===== config.mk =====
export PLATFORM = ihp-sg13g2
export DESIGN_NAME = piso_tx
export DESIGN_NICKNAME = d
export VERILOG_FILES = /design/src/rtl/piso_tx_pkg.sv /design/src/rtl/piso_shreg.sv /design/src/rtl/piso_tx.sv
export SDC_FILE = /design/constraint.sdc
export NUM_CORES = 1
export LEC_CHECK = 0
export ABC_AREA = 1
export BUFFER_PORTS_ARGS = -buffer_cell sg13g2_buf_2
export CORE_AREA = 18 18 81 84
export CTS_BUF_LIST = sg13g2_buf_8
export CTS_CLUSTER_SIZE = 7
export DETAILED_ROUTE_END_ITERATION = 6
export DIE_AREA = 0 0 99 102
export PLACE_DENSITY = 0.52
export SLEW_MARGIN = 20
export SYNTH_ARGS = -nofsm -noshare
export SYNTH_HDL_FRONTEND = slang
export SYNTH_SLANG_ARGS = --single-unit

===== constraint.sdc =====
create_clock -name CLK -period 0.9 [get_ports CLK]
set_input_delay 0.18 -clock CLK [delete_from_list [all_inputs] [get_ports CLK]]
set_output_delay 0.18 -clock CLK [all_outputs]
set_load 0.01 [all_outputs]

===== src/rtl/piso_tx_pkg.sv =====
// Shared definitions for the piso_tx serialiser.
// Optional feature macro: PISO_TX_PARITY_EN (adds the even-parity PAR cycle).
package piso_tx_pkg;

  localparam int unsigned PISO_TX_WIDTH = 8;

  typedef enum logic [1:0] {
`ifdef PISO_TX_PARITY_EN
    IDLE  = 2'd0,
    SHIFT = 2'd1,
    PAR   = 2'd2
`else
    IDLE  = 2'd0,
    SHIFT = 2'd1
`endif
  } piso_state_t;

endpackage


===== src/rtl/piso_shreg.sv =====
// WIDTH-bit loadable left-shift register; zeros enter at the LSB.
// Reset has priority over load, load has priority over shift.
module piso_shreg #(
  parameter int unsigned WIDTH = 8
) (
  input  logic             CLK,
  input  logic             RST,
  input  logic             LD,
  input  logic             SH,
  input  logic [WIDTH-1:0] D,
  output logic             MSB
);

  logic [WIDTH-1:0] q;

  // register update: reset, parallel load, or shift left by one
  always_ff @(posedge CLK) begin
    if (RST) begin
      q <= '0;
    end else if (LD) begin
      q <= D;
    end else if (SH) begin
      q <= {q[WIDTH-2:0], 1'b0};
    end
  end

  assign MSB = q[WIDTH-1];

endmodule


===== src/rtl/piso_tx.sv =====
// Parallel-in serial-out transmitter, MSB first, one bit per CLK.
// Optional feature macro: PISO_TX_PARITY_EN (one even-parity bit after the data).
module piso_tx
  import piso_tx_pkg::*;
#(
  parameter int unsigned WIDTH = PISO_TX_WIDTH
) (
  input  logic             CLK,
  input  logic             RST,
  input  logic [WIDTH-1:0] DIN,
  input  logic             LOAD,
  output logic             READY,
  output logic             SOUT,
  output logic             FRAME,
  output logic             DONE
);

  localparam int unsigned CW = $clog2(WIDTH + 1);
  localparam logic [CW-1:0] LAST = CW'(WIDTH - 1);

  piso_state_t      state_q, state_d;
  logic [CW-1:0]    cnt_q;
  logic             done_q;
  logic             ld, sh;
  logic [WIDTH-1:0] ld_data;
  logic             load_acc;
`ifdef PISO_TX_PARITY_EN
  logic             par_q;
`endif

  assign load_acc = (state_q == IDLE) && LOAD;

  // next-state and shift-register control
  // The parity bit is reloaded into the MSB on the last data edge, so SOUT
  // stays a direct flop output in every state, including PAR.
  always_comb begin
    state_d = state_q;
    ld      = 1'b0;
    sh      = 1'b0;
    ld_data = DIN;
    case (state_q)
      IDLE: begin
        if (LOAD) begin
          ld      = 1'b1;
          state_d = SHIFT;
        end
      end
      SHIFT: begin
        if (cnt_q == LAST) begin
`ifdef PISO_TX_PARITY_EN
          ld      = 1'b1;
          ld_data = {par_q, {(WIDTH-1){1'b0}}};
          state_d = PAR;
`else
          sh      = 1'b1;
          state_d = IDLE;
`endif
        end else begin
          sh = 1'b1;
        end
      end
`ifdef PISO_TX_PARITY_EN
      PAR: begin
        sh      = 1'b1;
        state_d = IDLE;
      end
`endif
      default: state_d = IDLE;
    endcase
  end

  // state, bit counter, done pulse and parity registers
  always_ff @(posedge CLK) begin
    if (RST) begin
      state_q <= IDLE;
      cnt_q   <= '0;
      done_q  <= 1'b0;
`ifdef PISO_TX_PARITY_EN
      par_q   <= 1'b0;
`endif
    end else begin
      state_q <= state_d;
      done_q  <= (state_q != IDLE) && (state_d == IDLE);
      if (load_acc) begin
        cnt_q <= '0;
      end else if (state_q == SHIFT) begin
        cnt_q <= cnt_q + CW'(1);
      end
`ifdef PISO_TX_PARITY_EN
      if (load_acc) begin
        par_q <= ^DIN;
      end
`endif
    end
  end

  piso_shreg #(.WIDTH(WIDTH)) u_shreg (
    .CLK (CLK),
    .RST (RST),
    .LD  (ld),
    .SH  (sh),
    .D   (ld_data),
    .MSB (SOUT)
  );

  assign READY = (state_q == IDLE);
  assign FRAME = (state_q != IDLE);
  assign DONE  = done_q;

endmodule


==> metrics, run 1 <==
status=finished clean; HP Class=input pin to flop; post-layout util=0.3561; clock-pin slew on the worst setup and hold paths=0.03 ns; ant diodes=0; Iter 0 DRT Violations=13; # clock sinks=14; Vias/cell=4.884; hold_buf cts=0; Area Growth Syn to Fin=27.35%; wl on Metal2=1.024 mm; Die ar.=10,100 um2; CP required=0.72 ns; Die W=99 um; Max Cap Viol=0; Final Setup Violations=0; worst skew pair latency=0.13 ns; slew margin rel.=0.9410; RSZ-0062 raised after global routing=false; die height=102 um; register area share after synthesis=0.6118; Clock Tree Root=buf_8; synth warn=1; tap cells=0; final net count=108; syn avg cell area=17.52 um2; Tmin final=0.8280 ns; Cell variety after synth=18; HPWL Detailed=1.383 mm; crit path kind=flop to primary output; Detailed Routing Iterations Pass 1=2; crit-path max FO=8; max-slew violation count=0; Syn Inst Count=64; GRT Metal4 Usage=0; Most Crowded Layer GR=Metal2; Metal4 wire length=0 um; share of cells above drive strength 1=0.2632; Max clock buf depth=2; Residual DRC=0; GRT Metal3 Usage=0.04088; FP Rows=17; VDD IR max=0.003918 V; initial core utilization=0.2796; Clock Skews=0.0001287 ns; period utilization=0.9200; pins over their fanout limit=0; Worst Setup End Kind=primary output; Pleak=165.6 nW; #FFs+latches synth=14; first-pass GRT wire length=2.822 mm; DRT Wirelength=1.734 mm; gr ovfl total=0; most frequent cells in the layout=buf_2 (15), dfrbpq_1 (14), tiehi (14); Metal3 wire len=710 um; PD cells=946.2 nW/um2; worst-margin pin slew=0.1479 ns; CP arrival=0.65 ns; CTS tree=built; Startpoint Class=flop; num ports=15; GRT Util Overall=0.02774; Port Buffers=14; vias in the first global route=505; mapped cell area=1121 um2; largest net degree at the start of global routing=9; vias=464; final estimated routing congestion in global placement=0.4543; initial antenna violation count=0; Avg WL per Cell=18.25 um; CTS Buf Count=3; commonest non-fill, non-tap cell in the layout=buf_2; core area=4010 um2; Routed Antenna Nets=0; FILL cells=266; GR Util Metal2=0.07334; final hold viol count=0; H-tree levels=1; setup TNS=0 ns; total setup buffers inserted after CTS=0; Max Fclk=1208 MHz
==> sequential cells by signal, indices dropped and copies added (netlist names) <==
register and count:
u_shreg.q 8, cnt_q 4, state_q 1, DONE 1
==> worst max-delay path, cell delays in order, from the launching register on <==
cell and delay [ns]:
dfrbpq_1 0.25, buf_4 0.16, inv_1 0.03, buf_2 0.08
==> path summary, 6_finish.rpt <==
check / startpoint / end / slack, ns / cells after the start
setup / recovery: state_q[0] / READY / 0.07 / 3
hold / removal: RST / u_shreg.q[7] / 0.22 / 2
setup reg to reg: state_q[0] / cnt_q[3] / 0.10 / 4
hold reg to reg: cnt_q[3] / cnt_q[3] / 0.30 / 2
==> stage by stage <==
step / hold slack, ns / cell area [um2] / worst slack [ns] / total power, W / std cells
floorplan: 0.2741 / 1216 / 0.2102 / 0.0009374 / 77
global placement: 0.2885 / 1350 / 0.1140 / 0.0009722 / 92
detailed placement: 0.2950 / 1350 / 0.1094 / 0.0009726 / 92
CTS: 0.2247 / 1422 / 0.04581 / 0.001362 / 95
global route: 0.2305 / 1428 / 0.01097 / 0.001399 / 95
finish: 0.2217 / 1428 / 0.07200 / 0.001351 / 95
==> Yosys cell counts <==
library cell	number	area (um2)
nor2_1	7	50.80
a21oi_1	8	72.58
and2_1	1	9.072
nand2b_1	1	9.072
inv_4	1	10.89
dfrbpq_1	14	685.8
nor3_1	2	18.14
nand2_2	1	10.89
buf_2	1	9.072
tiehi	1	7.258
inv_1	3	16.33
nand3_1	1	9.072
a22oi_1	8	86.79
nor2b_2	1	12.70
nand2_1	9	65.32
buf_1	2	14.52
or2_2	1	10.89
nor2_2	2	21.77
==> layer usage <==
layer,share of wire,vias to the layer above
Metal5,0,-
Metal4,0,0
Metal3,0.41,0
Metal2,0.59,187
Metal1,-,277
==> what timing repair did <==
| action | 4_1_cts | 5_1_grt |
|---|---|---|
| resized for setup | 1 | 1 |
| setup endpoints to repair | 1 | 1 |
| gates cloned | 0 | 0 |
==> cell families (layout without fill, tap and decap cells) <==
family                 Yosys count  count (layout)  share of synthesized area
AND/OR/NAND/NOR                 26              26                     0.1942
buffers and inverters            7              25                    0.04532
flip-flops                      14              14                     0.6118
AO/OA/AOI/OAI                   16              16                     0.1422
other                            1              14                   0.006474
==> where the power goes <==
part | internal, W | switching, W
Clock | 0.000246 | 0.000139
Combinational | 0.0000377 | 0.0000437
Sequential | 0.000874 | 0.0000107
Total | 0.00116 | 0.000193
==> cell type report <==
type,instances,area (um2),area share
inverters,4,27.22,0.01906
clock buffers,3,70.76,0.04956
repair buffers,18,165.1,0.1156
tie cells,14,101.6,0.07116
flip-flops and latches,14,685.8,0.4803
multi-input cells,42,377.4,0.2643
Power figures use the tool's default switching activity.
==> run 2: changes to the inputs <==
==> constraint.sdc (replaced) <==
create_clock -name CLK -period 0.9 [get_ports CLK]
set_input_delay 0.18 -clock CLK [delete_from_list [all_inputs] [get_ports CLK]]
set_output_delay 0.18 -clock CLK [all_outputs]
set_load 0.005 [all_outputs]
==> run 2 against run 1 <==
  * First-iteration DRC count is 23% higher
  * Maximum frequency fell by 0.60%
  * Worst hold slack got worse by 0.010 ns
  * Setup slack lost 0.0050 ns
  * Combinational power shrank 2%
  * Core utilization decreased by 0.090 points
  * Die area is the same
  * Non-clock buffer count stayed put
  * Via count rose by 1.5%
  * Critical path depth stayed put
  * Final area down 0.25%
  * Clock skew grew 0.0010 ns
==> metrics, run 2 (synthesis results as in run 1) <==
Port Buffers=14; CP arrival=0.65 ns; HP Class=input pin to flop; dpl cells=92; ant diodes=0; Final Setup Violations=0; max-slew violation count=0; crit path buf inv count=3; slew margin rel.=0.9466; num ports=15; vias=471; Metal4 wire length=0 um; CP max-delay cell=dfrbpq_1; Hold WS=0.2116 ns; pins over their fanout limit=0; HPWL Detailed=1.397 mm; GRT Util Overall=0.02826; cell breakdown of the critical path=buf_2, inv_1, buf_2; Largest regs=u_shreg.q (8), cnt_q (4); crit-path max cell delay=0.25 ns; Max Fclk=1201 MHz; final estimated routing congestion in global placement=0.4546; Max Cap Viol=0; share of cells above drive strength 1=0.2737; initial antenna violation count=0; crit path kind=flop to primary output; Reg with most FFs=u_shreg.q; Clock Tree Root=buf_8; max reg flops=8; PD cells=948.2 nW/um2; Startpoint Class=flop; Die W=99 um; final std cells w/o fill=95; Max clock buf depth=2; final net count=108; reg-to-reg slack, setup=0.11 ns; Tmin final=0.8330 ns; Clock Skews=0.001131 ns; commonest non-fill, non-tap cell in the layout=buf_2; Routed Antenna Nets=0; CTS Buf Count=3; gr ovfl total=0; post-route cell area=1424 um2; number of gates resized after CTS=1; dpl cell area=1352 um2; total setup buffers inserted after CTS=0; Detailed Routing Iterations Pass 1=2; final hold viol count=0; vias in the first global route=490; CTS tree=built; die height=102 um; first-pass GRT wire length=3.024 mm; Die ar.=10,100 um2; worst skew pair latency=0.13 ns; most frequent cells in the layout=buf_2 (17), dfrbpq_1 (14), tiehi (14); DRT Wirelength=1.755 mm; clock-pin slew on the worst setup and hold paths=0.03 ns; hold_buf cts=0; CP required=0.72 ns; worst-margin pin slew=0.1340 ns; # clock sinks=14; RSZ-0062 raised after global routing=false; Iter 0 DRT Violations=16; crit-path max FO=8; VDD IR max=0.01079 V; post-layout util=0.3552; Crit path max-delay family=buffers and inverters; H-tree levels=1; most frequent CP cell=buf_2; initial core utilization=0.2796; Area Growth Syn to Fin=27.02%; core area=4010 um2; FP Rows=17; Avg WL per Cell=18.47 um; Pleak=165.5 nW; Worst Setup End Kind=primary output; setup TNS=0 ns; wl on Metal2=1.026 mm; period utilization=0.9255; Residual DRC=0; status=finished clean; Vias/cell=4.958; Metal3 wire len=729 um; tap cells=0; largest net degree at the start of global routing=9
-- run 2: cell count changes in the layout (fill, tap and decap cells not counted) --
| cell | before | now |
|---|---|---|
| buf_4 | 1 | 0 |
| buf_2 | 15 | 17 |
| buf_1 | 2 | 1 |
-- run 2: metrics by stage --
step	worst slack, ns	total power, W
floorplan	0.2102	0.0009358
global placement	0.1571	0.0009720
detailed placement	0.1221	0.0009722
CTS	0.05214	0.001365
global route	0.01232	0.001406
finish	0.06703	0.001351
-- run 2: path summary, 6_finish.rpt --
check / startpoint / endpoint / depth (start not counted)
min reg2reg: u_shreg.q[7] / u_shreg.q[7] / 2
min: RST / u_shreg.q[7] / 2
max: state_q[0] / READY / 3
max reg2reg: state_q[0] / cnt_q[3] / 4
-- run 2: power breakdown --
| group | total (W) | internal [W] | switching (W) |
|---|---|---|---|
| clock | 0.000386 | 0.000246 | 0.000140 |
| combinational | 0.0000799 | 0.0000371 | 0.0000429 |
| sequential | 0.000885 | 0.000874 | 0.0000108 |
-- run 2: worst reg2reg max path: stages, from the launching register on --
cell and delay, ns:
dfrbpq_1 0.25, nand2_2 0.09, nor2b_2 0.08, nand3_1 0.13
a21oi_1 0.11
-- run 2: final cells by class --
cell class	instances	area, um2
inverters	4	27.22
tie cells	14	101.6
clock buffers	3	70.76
repair buffers	18	161.5
multi-input cells	42	377.4
flip-flops and latches	14	685.8
fillers	270	2586
-- run 2: per-layer routing --
metal	GRT usage	part of all wire
Metal2	0.07287	0.58
Metal3	0.04311	0.42
Metal4	0	0
Metal5	0	0
